### config.mk
export PLATFORM = asap7
export DESIGN_NAME = store_narrower
export DESIGN_NICKNAME = d
export VERILOG_FILES = /design/src/rtl/store_pkg.sv /design/src/rtl/store_lane_mux.sv /design/src/rtl/store_narrower.sv
export SDC_FILE = /design/constraint.sdc
export NUM_CORES = 1
export LEC_CHECK = 0
export ABC_AREA = 1
export BUFFER_PORTS_ARGS = -buffer_cell BUFx2_ASAP7_75t_R
export CAP_MARGIN = 20
export CORE_MARGIN = 1
export CORE_UTILIZATION = 50
export CORNER = BC
export DETAILED_ROUTE_END_ITERATION = 10
export PLACE_DENSITY = 0.71
export SLEW_MARGIN = 20
export SYNTH_ARGS = -nofsm -noshare
export SYNTH_HDL_FRONTEND = slang
export SYNTH_SLANG_ARGS = --single-unit
### constraint.sdc
# times in ps, capacitances in fF
create_clock -name clk -period 488 [get_ports clk]
set_input_delay 24.4 -clock clk [delete_from_list [all_inputs] [get_ports clk]]
set_output_delay 24.4 -clock clk [all_outputs]
set_load 2 [all_outputs]
### src/rtl/store_pkg.sv
// Shared types and constants for the 32-bit to 16-bit store narrower.
package store_pkg;

  localparam int unsigned DATA_W = 32;
  localparam int unsigned BEAT_W = 16;
  localparam int unsigned BE_W   = 2;

  typedef enum logic [1:0] {
    ST_SB      = 2'b00,
    ST_SH      = 2'b01,
    ST_SW      = 2'b10,
    ST_ILLEGAL = 2'b11
  } store_type_e;

  typedef enum logic [1:0] {
    IDLE  = 2'b00,
    BEAT0 = 2'b01,
    BEAT1 = 2'b10,
    ERR   = 2'b11
  } state_e;

  localparam logic [BE_W-1:0] BE_LO  = 2'b01;
  localparam logic [BE_W-1:0] BE_HI  = 2'b10;
  localparam logic [BE_W-1:0] BE_ALL = 2'b11;

  // True when the request must be rejected (illegal type or misaligned address).
  function automatic logic is_bad(store_type_e t, logic [1:0] addr_lo);
    logic bad;
    bad = 1'b0;
    case (t)
      ST_SW:      bad = (addr_lo != 2'b00);
      ST_SH:      bad = addr_lo[0];
      ST_SB:      bad = 1'b0;
      default:    bad = 1'b1;
    endcase
    return bad;
  endfunction

endpackage

### src/rtl/store_lane_mux.sv
// Maps a store (addr/data/type) and beat index onto one 16-bit bus beat.
module store_lane_mux
  import store_pkg::*;
#(
  parameter int unsigned ADDR_W = 32
) (
  input  logic [ADDR_W-1:0] addr,
  input  logic [DATA_W-1:0] wdata,
  input  store_type_e       stype,
  input  logic              beat,
  output logic [ADDR_W-1:0] beat_addr_c,
  output logic [BEAT_W-1:0] beat_wdata_c,
  output logic [BE_W-1:0]   beat_be_c
);

  always_comb begin
    beat_addr_c  = {addr[ADDR_W-1:1], 1'b0};
    beat_wdata_c = wdata[BEAT_W-1:0];
    beat_be_c    = BE_ALL;
    case (stype)
      // Word base is word-aligned, so the second beat only sets bit 1.
      ST_SW: begin
        beat_addr_c  = {addr[ADDR_W-1:2], beat, 1'b0};
        beat_wdata_c = beat ? wdata[DATA_W-1:BEAT_W] : wdata[BEAT_W-1:0];
      end
      ST_SB: begin
        beat_wdata_c = {wdata[7:0], wdata[7:0]};
        beat_be_c    = addr[0] ? BE_HI : BE_LO;
      end
      default: ;
    endcase
  end

endmodule

### src/rtl/store_narrower.sv
// Serializes 32-bit sw/sh/sb stores onto a 16-bit write bus; rejects misaligned/illegal ones.
module store_narrower
  import store_pkg::*;
#(
  parameter int unsigned ADDR_W = 32
) (
  input  logic              clk,
  input  logic              reset,
  input  logic              req_valid,
  output logic              req_ready,
  input  logic [ADDR_W-1:0] req_addr,
  input  logic [DATA_W-1:0] req_wdata,
  input  logic [1:0]        req_type,
  output logic              bus_valid,
  input  logic              bus_ready,
  output logic [ADDR_W-1:0] bus_addr,
  output logic [BEAT_W-1:0] bus_wdata,
  output logic [BE_W-1:0]   bus_be,
  output logic              done,
  output logic              err
);

  state_e             state, state_n;
  logic [ADDR_W-1:0]  cap_addr;
  logic [DATA_W-1:0]  cap_wdata;
  store_type_e        cap_type;

  logic               accept_c;
  logic               load_beat_c;
  logic               beat_sel_c;
  logic               done_n_c;
  store_type_e        req_type_c;

  logic [ADDR_W-1:0]  mux_addr;
  logic [DATA_W-1:0]  mux_wdata;
  store_type_e        mux_type;
  logic [ADDR_W-1:0]  beat_addr_c;
  logic [BEAT_W-1:0]  beat_wdata_c;
  logic [BE_W-1:0]    beat_be_c;

  assign req_type_c = store_type_e'(req_type);
  assign accept_c   = req_valid && req_ready;

  // First beat is built from the live request so it can be registered at accept.
  assign mux_addr  = (state == IDLE) ? req_addr   : cap_addr;
  assign mux_wdata = (state == IDLE) ? req_wdata  : cap_wdata;
  assign mux_type  = (state == IDLE) ? req_type_c : cap_type;

  store_lane_mux #(.ADDR_W(ADDR_W)) u_lane_mux (
    .addr         (mux_addr),
    .wdata        (mux_wdata),
    .stype        (mux_type),
    .beat         (beat_sel_c),
    .beat_addr_c  (beat_addr_c),
    .beat_wdata_c (beat_wdata_c),
    .beat_be_c    (beat_be_c)
  );

  // Next-state and beat-load decisions.
  always_comb begin
    state_n     = state;
    load_beat_c = 1'b0;
    beat_sel_c  = 1'b0;
    done_n_c    = 1'b0;
    case (state)
      IDLE: begin
        if (accept_c) begin
          if (is_bad(req_type_c, req_addr[1:0])) begin
            state_n = ERR;
          end else begin
            state_n     = BEAT0;
            load_beat_c = 1'b1;
          end
        end
      end
      BEAT0: begin
        if (bus_ready) begin
          if (cap_type == ST_SW) begin
            state_n     = BEAT1;
            load_beat_c = 1'b1;
            beat_sel_c  = 1'b1;
          end else begin
            state_n  = IDLE;
            done_n_c = 1'b1;
          end
        end
      end
      BEAT1: begin
        if (bus_ready) begin
          state_n  = IDLE;
          done_n_c = 1'b1;
        end
      end
      default: state_n = IDLE;
    endcase
  end

  // State, capture and registered outputs.
  always_ff @(posedge clk) begin
    if (!reset) begin
      state     <= IDLE;
      cap_addr  <= '0;
      cap_wdata <= '0;
      cap_type  <= ST_SB;
      req_ready <= 1'b0;
      bus_valid <= 1'b0;
      bus_addr  <= '0;
      bus_wdata <= '0;
      bus_be    <= '0;
      done      <= 1'b0;
      err       <= 1'b0;
    end else begin
      state     <= state_n;
      req_ready <= (state_n == IDLE);
      bus_valid <= (state_n == BEAT0) || (state_n == BEAT1);
      done      <= done_n_c;
      err       <= (state_n == ERR);
      if (accept_c) begin
        cap_addr  <= req_addr;
        cap_wdata <= req_wdata;
        cap_type  <= req_type_c;
      end
      if (load_beat_c) begin
        bus_addr  <= beat_addr_c;
        bus_wdata <= beat_wdata_c;
        bus_be    <= beat_be_c;
      end
    end
  end

endmodule

==> results.md, run 1 <==
- Status: complete, no violations
- Global-route total usage across every layer: 9.36%
- Synthesized area: 96.7 um^2
- Final period util: roughly 72%
- Hold Path End: cap_addr[1]$_SDFFE_PN0P_
- Relative slew slack: 36.2%
- DR pass1 iterations: 3
- DR WL M4: 148 um
- Fillers: 1,055
- Sequential power share: approximately 37%
- Flop2flop setup slack: 134 ps
- Rows: 51
- DP HPWL: approximately 1.2 mm
- Min-delay src: req_addr[1]
- H-tree levels: 4
- Pins Over Slew Limit: 0
- Wire per inst: around 1.7 um
- Worst path max stage delay: 94 ps
- Diode count: 0
- Post-CTS Hold Buffers: ~130
- MaxCap Viol Count: 0
- Syn_nets: approximately 870
- R2R cell count: 7
- Worst hold path type: in -> reg
- #FFs+latches synth: 121
- Startpoint Class: register
- Fin util: 62.5%
- Drt via density: 6.32
- Die X-Extent: 15.9 um
- Post-CTS resize count: 0
- Dpl cell area: 104 um^2
- Arrival time worst endpoint: just over 400 ps
- Final setup fails: 0
- Worst hold path depth: 3
- Clk pin slew, worst setup/hold paths: 11 ps
- Total CTS buffers: 17
- VDD IR max: slightly below 3000 uV
- Yosys warning total: 1
- Worst skew pair latency: 62 ps
- Clock Sinks: 121
- Final wirelength: 1.87 mm
- Post-route DRC: 0
- GP Congestion: 0.569
- Setup TNS: 0 ps
- CP max-delay cell: NOR2x2
- Finished Cell Area: between 100 and 150 um^2
- RSZ-0062 raised after global routing: no
- Number of global-route vias before repair: 6,695
- CTS max path bufs: 2
- Cells after synthesis: 797
- Critical Path Stages: 7
- Vias: just over 7,000
- TritonCTS clock tree: built
- Leakage Power: ~0.073 uW
- Layout cell share with drive strength beyond 1: between 40 and 50%
- Critical R2R Capture: bus_addr[22]$_SDFFE_PN0P_
- IO Pins: 124
- Clock power share: approximately 41%
- Chip height: 15.9 um
- Switching Share: 27.6%
- First-pass GRT wire length: between 3 and 4 mm
- Minimum clock period: 354 ps
- Post-synthesis cell type count: 22
- Total setup buffers inserted after CTS: 0
- Antenna Violating Nets Remaining: 0
- GRT overflow: 0
- Comb power frac: about 22%
- Max FO, Critical Path: a little under 50
- Synthesis-to-finish area growth: 23.6%
- M3 routed WL: roughly 910 um
- CP Buf/Inv Count: 2
- Fin Hold WS: 0.979 ps
- Initial Utilization: 50.6%
- Internal: 857 uW
- Die area: 253 um^2
- Clock root buffer: BUFx4
- Worst-margin pin slew: 204 ps
- Crit path kind: reg -> reg
- WP data required: 540 ps
- Sequential share of the synthesized area: 36.5%
- Iteration-0 DRC Markers: 137
- Psw: between 300 and 400 uW
- Pwr/cell area: roughly 9900 mW/mm^2
- Worst setup EP type: register
- Final hold viol count: 0
- Crit path max-delay family: simple AND/OR/NAND/NOR gates
- Syn avg cell area: between 0.1 and 0.15 um^2
- Largest net degree at the start of global routing: 73
- Max Clk Rate: ~2800 MHz
- Final net count: 1,084
- Worst r2r src: state[1]$_SDFF_PN0_
- Wl on M2: 742 um
- Buffers added on ports: 122
- Crit-path cells: BUFx3 > INVx2 > NOR2x2 > AND3x1 > NOR2x2 > NAND2x1 > AND3x1
- Core ar.: between 150 and 200 um^2
- Fin Clk Skew: 4.45 ps
-- power groups by stage --
| stage | Clock, uW | Combinational (uW) | Sequential, uW |
|---|---|---|---|
| floorplan | 0 | 204 | 448 |
| global placement | 0 | 240 | 450 |
| detailed placement | 0 | 241 | 450 |
| CTS | 483 | 265 | 439 |
| global route | 496 | 278 | 441 |
| finish | 480 | 265 | 439 |
-- per-layer routing --
layer  GRT usage, %  vias to the layer above  share of wire, %
M6                0                        0                 0
M2             21.4                     3738                40
M7                0                        -                 0
M4             2.88                       82               7.9
M3             18.4                      325                49
M5             3.03                        0               3.9
M1                -                     2992                 -
-- cell type report --
cell class                      instances  area, um^2  share of cell area [%]
Tie cell                                1      0.0437                  0.0366
Tap cell                              102        2.97                    2.49
Inverter                               97        4.32                    3.61
Clock buffer                           26        5.37                    4.49
Sequential cell                       121        35.3                    29.5
Multi-Input combinational cell        515        51.8                    43.3
Clock inverter                          6       0.510                   0.427
Timing Repair Buffer                  261        19.2                    16.1
-- flip-flops by register name, indices dropped and copies added (netlist names), 2 cells and up --
signal	flops
cap_type	2
bus_be	2
state	2
cap_addr	32
bus_wdata	16
bus_addr	31
cap_wdata	32
-- tightest hold or removal path: cells and delay by family --
kind	cells	cell delay (ps)
buffers and inverters	2	25
AOI/OAI and AO/OA	1	22
-- metrics by stage --
step / power, uW / cells / setup WS, ps
2_1_floorplan: 652 / 797 / 291
3_3_place_gp: 690 / 965 / 138
3_5_place_dp: 691 / 965 / 135
4_1_cts: 1190 / 1129 / 135
5_1_grt: 1210 / 1129 / 116
6_report: 1180 / 1129 / 134
-- cells by family after synthesis --
logic type / after synthesis / share of synthesized area (%)
AO/OA/AOI/OAI: 217 / 24.9
buffers and inverters: 160 / 9.89
flip-flops: 121 / 36.5
other: 1 / 0.0452
AND/OR/NAND/NOR: 298 / 28.7
-- placed cells by master (no fill, tap or decap), types with 8 or more instances in the layout --
master      n
AND2x2     12
AND3x1     34
AO21x1     14
AOI21x1    53
BUFx10     16
BUFx2     255
DFFHQNx1  121
INVx1      94
NAND2x1   175
NAND3x1    11
NOR2x1     53
NOR3x1      8
OA211x2    48
OA21x2     59
OAI21x1    43
-- Yosys cell counts --
library cell,n,area (um^2)
INVx1,95,4.16
NAND3x1,11,1.76
OA21x2,59,6.02
NOR2x2,2,0.292
NOR3x1,8,1.28
INVx2,1,0.0583
NAND2x1,175,15.3
AND2x2,12,1.05
BUFx4f,2,0.233
AOI21x1,53,6.18
AND3x1,34,2.97
NOR2x1,53,4.64
OAI21x1,43,5.02
BUFx3,11,0.962
TIELOx1,1,0.0437
NAND2x2,3,0.437
BUFx6f,6,0.875
INVx3,1,0.0729
OA211x2,48,5.60
BUFx2,44,3.21
DFFHQNx1,121,35.3
AO21x1,14,1.22
-- worst max path at each step --
| stage | from | endpoint | slack, ps |
|---|---|---|---|
| floorplan | state[1]$_SDFF_PN0_ | bus_addr[30]$_SDFFE_PN0P_ | 291 |
| global placement | state[1]$_SDFF_PN0_ | bus_addr[27]$_SDFFE_PN0P_ | 138 |
| detailed placement | state[1]$_SDFF_PN0_ | bus_addr[27]$_SDFFE_PN0P_ | 135 |
| CTS | state[1]$_SDFF_PN0_ | bus_addr[6]$_SDFFE_PN0P_ | 135 |
| global route | state[1]$_SDFF_PN0_ | bus_addr[6]$_SDFFE_PN0P_ | 116 |
| finish | state[1]$_SDFF_PN0_ | bus_addr[22]$_SDFFE_PN0P_ | 134 |
No activity file was read; power rests on OpenSTA's default activity.
==> inputs of run 2 (changes only) <==
--- a/config.mk
+++ b/config.mk
@@ -5,14 +5,14 @@
 export SDC_FILE = /design/constraint.sdc
 export NUM_CORES = 1
 export LEC_CHECK = 0
-export ABC_AREA = 1
+export ABC_AREA = 0
 export BUFFER_PORTS_ARGS = -buffer_cell BUFx2_ASAP7_75t_R
 export CAP_MARGIN = 20
 export CORE_MARGIN = 1
 export CORE_UTILIZATION = 50
 export CORNER = BC
 export DETAILED_ROUTE_END_ITERATION = 10
-export PLACE_DENSITY = 0.71
+export PLACE_DENSITY = 0.72
 export SLEW_MARGIN = 20
 export SYNTH_ARGS = -nofsm -noshare
 export SYNTH_HDL_FRONTEND = slang
==> constraint.sdc (replaced) <==
# times in ps, capacitances in fF
create_clock -name clk -period 358 [get_ports clk]
set_input_delay 17.9 -clock clk [delete_from_list [all_inputs] [get_ports clk]]
set_output_delay 17.9 -clock clk [all_outputs]
set_load 2 [all_outputs]
==> run 2 against run 1 <==
Net effect: count of clock-buffer cells in the layout did not move; first-iteration DRC count rose by 50%; sequential power grew 32%; total power grew 22%; maximum frequency rose by 32%; cell count fell by 12%; sequential cell count is 1 lower; cell area decreased by 11%; synthesized cell count is 16% lower; die area down 11%; via count fell by 4.1%; critical endpoint is now bus_addr[4]$_SDFFE_PN0P_.
==> results.md, run 2 <==
- Biggest register: cap_wdata
- Antenna Violating Nets Remaining: 0 (unchanged)
- Comb power frac: 20.2% (-2.1 points)
- Worst hold path type: in -> reg
- Largest family of logic cells by synthesized area: compound AO/OA/AOI/OAI gates
- Sequential share of the synthesized area: 41.4% (+4.9 points)
- Fillers: 845 (-20%)
- Die area: 225 um^2 (-11%)
- Asr flop ratio synth: 0% (unchanged)
- Final net count: 954 (-12%)
- GP Congestion: 0.559 (-1.7%)
- Post-CTS resize count: 0 (unchanged)
- Synthesis-to-finish area growth: 26.1%
- Minimum clock period: 268 ps (-85.7 ps)
- Largest net degree at the start of global routing: 92 (+26%)
- H-tree levels: 4 (unchanged)
- Rows: 47 (-7.8%)
- #FFs+latches synth: 120 (-0.83%)
- VDD IR max: 4360 uV (+49%)
- Setup TNS: 0 ps (unchanged)
- Post-route DRC: 0 (unchanged)
- Simple-Gate Fraction of Synth Area: 20.1% (-8.6 points)
- Syn_nets: 738 (-15%)
- Internal: 1070 uW (+25%)
- Syn avg cell area: 0.126 um^2 (+4.3%)
- Synth area leader: DFFHQNx1
- DR WL M4: 154 um (+4.1%)
- Crit path kind: reg -> reg
- Relative slew slack: 54.3% (+18 points)
- Cells after synthesis: 668 (-16%)
- Largest regs: cap_wdata (32), bus_addr (31), cap_addr (31)
- Worst setup EP type: register
- Pins Over Slew Limit: 0 (unchanged)
- Worst-margin pin slew: 146 ps (-58.0 ps)
- WP data required: 413 ps (-127 ps)
- Final wirelength: 1.88 mm (+0.48%)
- CP max-delay cell: OA21x2
- Max FO, Critical Path: 47 (-4.1%)
- IO Pins: 124 (unchanged)
- Pwr/cell area: 13,600 mW/mm^2 (+37%)
- Synthesized area: 84.5 um^2 (-13%)
- Layout cell share with drive strength beyond 1: 58.6% (+18 points)
- Worst path max stage delay: 52 ps (-42 ps)
- Finished Layout Cells: 990 (-12%)
- DP HPWL: 1.23 mm (+1.3%)
- Crit path max-delay family: compound AO/OA/AOI/OAI gates
- Final period util: 74.9% (+2.4 points)
- Total CTS buffers: 17 (unchanged)
- Final setup fails: 0 (unchanged)
- Diode count: 0 (unchanged)
- Vias: 6,841 (-4.1%)
- First-pass GRT wire length: 3.02 mm (-1.8%)
- Pre-CTS WS: 64.9 ps (-70.2 ps)
- Switching Share: 25.6% (-2.0 points)
- Global-route total usage across every layer: 10.2% (+0.84 points)
- Wl on M2: 741 um (-0.13%)
- CTS max path bufs: 2 (unchanged)
- Initial Utilization: 51.4% (+0.77 points)
- RSZ-0062 raised after global routing: no
- Status: complete, no violations
- Max FFs per register: 32
- DR pass1 iterations: 4 (+1)
- Psw: 369 uW (+13%)
- Area share of fa/ha/maj cells after synthesis: 0% (unchanged)
- TritonCTS clock tree: built
- Number of global-route vias before repair: 6,531 (-2.4%)
- Final hold viol count: 0 (unchanged)
- Synth top area share: 41.4% (+4.9 points)
- Compound-Gate Fraction of Synth Area: 27.9% (+3.0 points)
- Startpoint Class: register
- Wire per inst: 1.90 um (+15%)
- Crit-path cells: BUFx3 > INVx1 > OR5x1 > BUFx3 > OA21x2 > AND2x2 > OA21x2
- Max Clk Rate: 3730 MHz (+32%)
- Iteration-0 DRC Markers: 205 (+50%)
- Clk pin slew, worst setup/hold paths: 11 ps (about the same)
- XOR/XNOR Fraction of Synth Area: 0% (unchanged)
- CP Buf/Inv Count: 3 (+1)
- Drt via density: 6.91 (+9.3%)
- Die X-Extent: 15.0 um (-5.7%)
- Placed Cells: 835 (-13%)
- Buffers added on ports: 122 (unchanged)
- Fin Clk Skew: 4.56 ps (+0.109 ps)
- Clock root buffer: BUFx4
- Clock power share: 39.8% (-0.8 points)
- M3 routed WL: 890 um (-2.1%)
- Primary FF master, synth: DFFHQNx1
- Chip height: 15.0 um (-5.7%)
- Leakage Power: 0.0718 uW (-1.9%)
- Worst skew pair latency: 62 ps (about the same)
- Yosys warning total: 1 (unchanged)
- Synth top area cells: DFFHQNx1 (41%), OA211x2 (14%), NAND2x1 (8.2%), OA21x2 (8.1%), INVx1 (4.3%)
- Commonest non-fill, non-tap cell in the layout: BUFx2
- MaxCap Viol Count: 0 (unchanged)
- Count leader, synth: DFFHQNx1
- Core ar.: 164 um^2 (-14%)
- Sequential power share: 40.0% (+2.9 points)
- Post-synth top cells: DFFHQNx1 (120), OA211x2 (98), INVx1 (84)
- Post-synthesis cell type count: 30 (+36%)
- Setup ws final: 90.0 ps (-44.3 ps)
- GRT overflow: 0 (unchanged)
- Clock Sinks: 120 (-0.83%)
- Commonest non-fill, non-tap cells in the layout: BUFx2 (248), DFFHQNx1 (120), OA211x2 (98)
- Arrival time worst endpoint: 323 ps (-83 ps)
[run 2: changes by cell type after synthesis, sizes merged, moves of 29 or more]
cell   previous run  this run
OAI21            43         1
AND2             12        41
NAND2           178        80
OA211            48        98
OR3               0        29
NOR2             55         6
AOI21            53         1
[run 2: final cells by class]
cell class | instances | area [um^2] | area share, %
Inverter | 87 | 3.86 | 3.63
Clock inverter | 5 | 0.394 | 0.370
Multi-Input combinational cell | 401 | 40.6 | 38.1
Sequential cell | 120 | 35.0 | 32.8
Timing Repair Buffer | 256 | 19.2 | 18.1
Tap cell | 94 | 2.74 | 2.57
Tie cell | 1 | 0.0437 | 0.0411
Clock buffer | 26 | 4.68 | 4.39
[run 2: power by group through the flow]
stage,Clock (uW),Combinational (uW),Sequential (uW)
2_1_floorplan,0,214,590
4_1_cts,577,287,578
6_report,574,291,578
3_3_place_gp,0,256,592
3_5_place_dp,0,259,592
5_1_grt,595,303,579
[run 2: per-layer routing]
layer	GRT usage, %	share of wire [%]	vias up
M7	0	0	-
M1	-	-	2718
M6	0	0	0
M4	2.87	8.2	105
M3	19.5	47	426
M2	23.3	39	3592
M5	4.24	5.2	0
[run 2: worst min-delay path: stages]
cell and delay, ps:
BUFx2 10, BUFx2 12, OR3x1 10, OA211x2 16
[run 2: metrics by stage]
stage | hold WS [ps] | area (um^2) | power [uW] | utilization [%]
4_1_cts | 0.226 | 106 | 1440 | 64.2
2_1_floorplan | 17.4 | 84.5 | 804 | -
3_5_place_dp | 37.1 | 92.2 | 851 | 56.1
6_report | 2.40 | 107 | 1440 | 64.8
3_3_place_gp | 37.2 | 92.2 | 848 | 56.1
5_1_grt | 0.0129 | 107 | 1480 | 64.8
[run 2: path summary, 6_finish.rpt]
| path | from | end | slack (ps) | cells past startpoint |
|---|---|---|---|---|
| worst max-delay path | state[1]$_SDFF_PN0_ | bus_addr[4]$_SDFFE_PN0P_ | 90 | 7 |
| worst max register to register | state[1]$_SDFF_PN0_ | bus_addr[4]$_SDFFE_PN0P_ | 90 | 7 |
| worst min-delay path | req_wdata[26] | cap_wdata[26]$_SDFFE_PN0P_ | 2 | 4 |
| worst min register to register | bus_be[1]$_SDFFE_PN0P_ | bus_be[1]$_SDFFE_PN0P_ | 41 | 1 |
[run 2: kinds of logic after synthesis]
family	count (synthesis)
compound gates	209
buf+inv	146
flops	120
other cells	1
simple gates	192
[run 2: what timing repair did]
action,in CTS,in global routing
endpoints found under the setup margin,0,0
hold buffers,113,9
hold endpoints to repair,96,9
setup buffers,0,0
==> inputs of run 3 (changes only) <==
--- a/config.mk
+++ b/config.mk
@@ -5,14 +5,14 @@
 export SDC_FILE = /design/constraint.sdc
 export NUM_CORES = 1
 export LEC_CHECK = 0
-export ABC_AREA = 0
+export ABC_AREA = 1
 export BUFFER_PORTS_ARGS = -buffer_cell BUFx2_ASAP7_75t_R
 export CAP_MARGIN = 20
 export CORE_MARGIN = 1
 export CORE_UTILIZATION = 50
 export CORNER = BC
 export DETAILED_ROUTE_END_ITERATION = 10
-export PLACE_DENSITY = 0.72
+export PLACE_DENSITY = 0.74
 export SLEW_MARGIN = 20
 export SYNTH_ARGS = -nofsm -noshare
 export SYNTH_HDL_FRONTEND = slang
==> constraint.sdc (replaced) <==
# times in ps, capacitances in fF
create_clock -name clk -period 240 [get_ports clk]
set_input_delay 12 -clock clk [delete_from_list [all_inputs] [get_ports clk]]
set_output_delay 12 -clock clk [all_outputs]
set_load 2 [all_outputs]
==> run 3 against run 2 <==
Net effect: sequential power grew 54%; first-iteration DRC count shrank 18%; total power grew 67%; setup slack lost 84 ps; register-to-register slack lost 84 ps; global-route usage shrank 0.48 points; critical path depth shrank 1; cell area grew 19%; sequential share of layout area shrank 5.1 points; non-clock buffer count grew 98; clock power grew 63%; largest power group is now the clock network.
==> results.md, run 3 (synthesis results as in run 1) <==
- Status: complete, no violations
- Buffers added on ports: 122 (unchanged)
- H-tree levels: 4 (unchanged)
- Chip height: 15.9 um (+6.0%)
- Clk pin slew, worst setup/hold paths: 12 ps (about the same)
- Pwr/cell area: 19,000 mW/mm^2 (+40%)
- RSZ-0062 raised after global routing: no
- WP data required: 292 ps (-121 ps)
- Worst r2r src: state[0]$_SDFF_PN0_
- Fin Clk Skew: 3.57 ps (-0.989 ps)
- Minimum clock period: 234 ps (-33.8 ps)
- Worst-margin pin slew: 157 ps (+10.7 ps)
- GRT overflow: 0 (unchanged)
- Vias: 7,651 (+12%)
- Top Metal Used: M5
- Commonest non-fill, non-tap cells in the layout: BUFx2 (331), NAND2x1 (175), DFFHQNx1 (121)
- Total CTS buffers: 17 (unchanged)
- Worst skew pair latency: 61 ps (about the same)
- Clock root buffer: BUFx4
- Hold Path End: bus_addr[10]$_SDFFE_PN0P_
- IO Pins: 124 (unchanged)
- Core ar.: 191 um^2 (+16%)
- Critical R2R Capture: bus_addr[7]$_SDFFE_PN0P_
- CTS max path bufs: 2 (unchanged)
- Final wirelength: 1.98 mm (+5.2%)
- Rows: 51 (+8.5%)
- Worst hold path depth: 6 (+2)
- R2R cell count: 6 (-1)
- Final setup fails: 0 (unchanged)
- Leakage Power: 0.0798 uW (+11%)
- DR WL M4: 181 um (+18%)
- Diode count: 0 (unchanged)
- Wire per inst: 1.62 um (-15%)
- Area of the multi-input gates: 51.8 um^2 (+28%)
- TritonCTS clock tree: built
- Final hold viol count: 0 (unchanged)
- DR pass1 iterations: 2 (-2)
- Min-delay src: req_addr[10]
- Max FO, Critical Path: 76 (+62%)
- Flop2flop setup slack: 6 ps (-84 ps)
- Final period util: 97.6% (+23 points)
- Crit path from: state[0]$_SDFF_PN0_
- Relative slew slack: 50.9% (-3.3 points)
- Worst hold path type: in -> reg
- Number of global-route vias before repair: 7,080 (+8.4%)
- Die area: 253 um^2 (+12%)
- Final net count: 1,177 (+23%)
- Global-route total usage across every layer: 9.72% (-0.48 points)
- Crit path kind: reg -> reg
- Drt via density: 6.26 (-9.4%)
- Iteration-0 DRC Markers: 169 (-18%)
- Layout cell share with drive strength beyond 1: 45.8% (-13 points)
- Total setup buffers inserted after CTS: 0 (unchanged)
- DP HPWL: 1.25 mm (+1.6%)
- Post-route DRC: 0 (unchanged)
- Worst setup EP type: register
- Pins Over Slew Limit: 0 (unchanged)
- Placed Cells: 982 (+18%)
- Total power: 2420 uW (+67%)
- Max Clk Rate: 4270 MHz (+14%)
- Die X-Extent: 15.9 um (+6.0%)
- GP Congestion: 0.543 (-3.0%)
- Fillers: 995 (+18%)
- Setup TNS: 0 ps (unchanged)
- Largest net degree at the start of global routing: 77 (-16%)
- Initial Utilization: 50.6% (-0.77 points)
- MaxCap Viol Count: 0 (unchanged)
- VDD IR max: 7450 uV (+71%)
- Synthesis-to-finish area growth: 31.6%
- Startpoint Class: register
- Commonest non-fill, non-tap cell in the layout: BUFx2
- Largest regs: cap_addr (32), cap_wdata (32), bus_addr (31)
- Arrival time worst endpoint: 286 ps (-37 ps)
- Wl on M2: 769 um (+3.8%)
- Finished Layout Cells: 1,222 (+23%)
- Register area: 35.3 um^2 (+0.83%)
- Clock Sinks: 121 (+0.83%)
- Antenna Violating Nets Remaining: 0 (unchanged)
- First-pass GRT wire length: 3.19 mm (+5.8%)
- M3 routed WL: 947 um (+6.4%)
[run 3: critical path, stage by stage, from the launching register on]
cell and delay (ps):
DFFHQNx1 55, NAND2x2 20, INVx3 10, BUFx6f 25, OA21x2 40, NAND2x1 10, AND3x1 19
[run 3: through the flow]
| step | hold WS (ps) | util [%] | worst slack (ps) | area (um^2) |
|---|---|---|---|---|
| after floorplan | 12.0 | - | 43.4 | 96.7 |
| after global placement | 30.4 | 55.5 | 25.5 | 106 |
| after detailed placement | 30.4 | 55.5 | 24.3 | 106 |
| after CTS | -0.0794 | 66.4 | 26.6 | 127 |
| after global routing | 0.0772 | 66.6 | 11.7 | 127 |
| final | 2.16 | 66.6 | 5.83 | 127 |
[run 3: report_power, final]
group	internal, uW	total (uW)	switching, uW
combinational	287	589	301
sequential	853	893	40.4
clock	574	934	360
total	1710	2420	702
[run 3: area by class of cell]
| type | instances | share of cell area (%) |
|---|---|---|
| clock buffer | 22 | 3.67 |
| clock inverter | 10 | 1.04 |
| inverter | 97 | 3.39 |
| multi-input combinational | 515 | 40.7 |
| sequential | 121 | 27.7 |
| tap | 102 | 2.34 |
| tie | 1 | 0.0344 |
| timing repair buffer | 354 | 21.1 |
[run 3: how the worst max path moves through the flow]
stage	endpoint	slack [ps]	cells past startpoint
6_report	bus_addr[7]$_SDFFE_PN0P_	6	6
5_1_grt	bus_wdata[11]$_SDFFE_PN0P_	12	9
4_1_cts	bus_wdata[11]$_SDFFE_PN0P_	27	9
3_5_place_dp	bus_wdata[14]$_SDFFE_PN0P_	24	9
3_3_place_gp	bus_wdata[15]$_SDFFE_PN0P_	25	9
2_1_floorplan	bus_addr[30]$_SDFFE_PN0P_	43	10
[run 3: per-layer routing]
layer | track usage, % | vias to the layer above
M1 | - | 3178
M2 | 22.3 | 4010
M3 | 18.9 | 386
M4 | 3.26 | 77
M5 | 3.03 | 0
M6 | 0 | 0
M7 | 0 | -
[run 3: timing repair]
item,CTS,global route
resized for setup,0,0
hold buffers,204,4
setup endpoints to repair,0,0
hold endpoints to repair,119,4
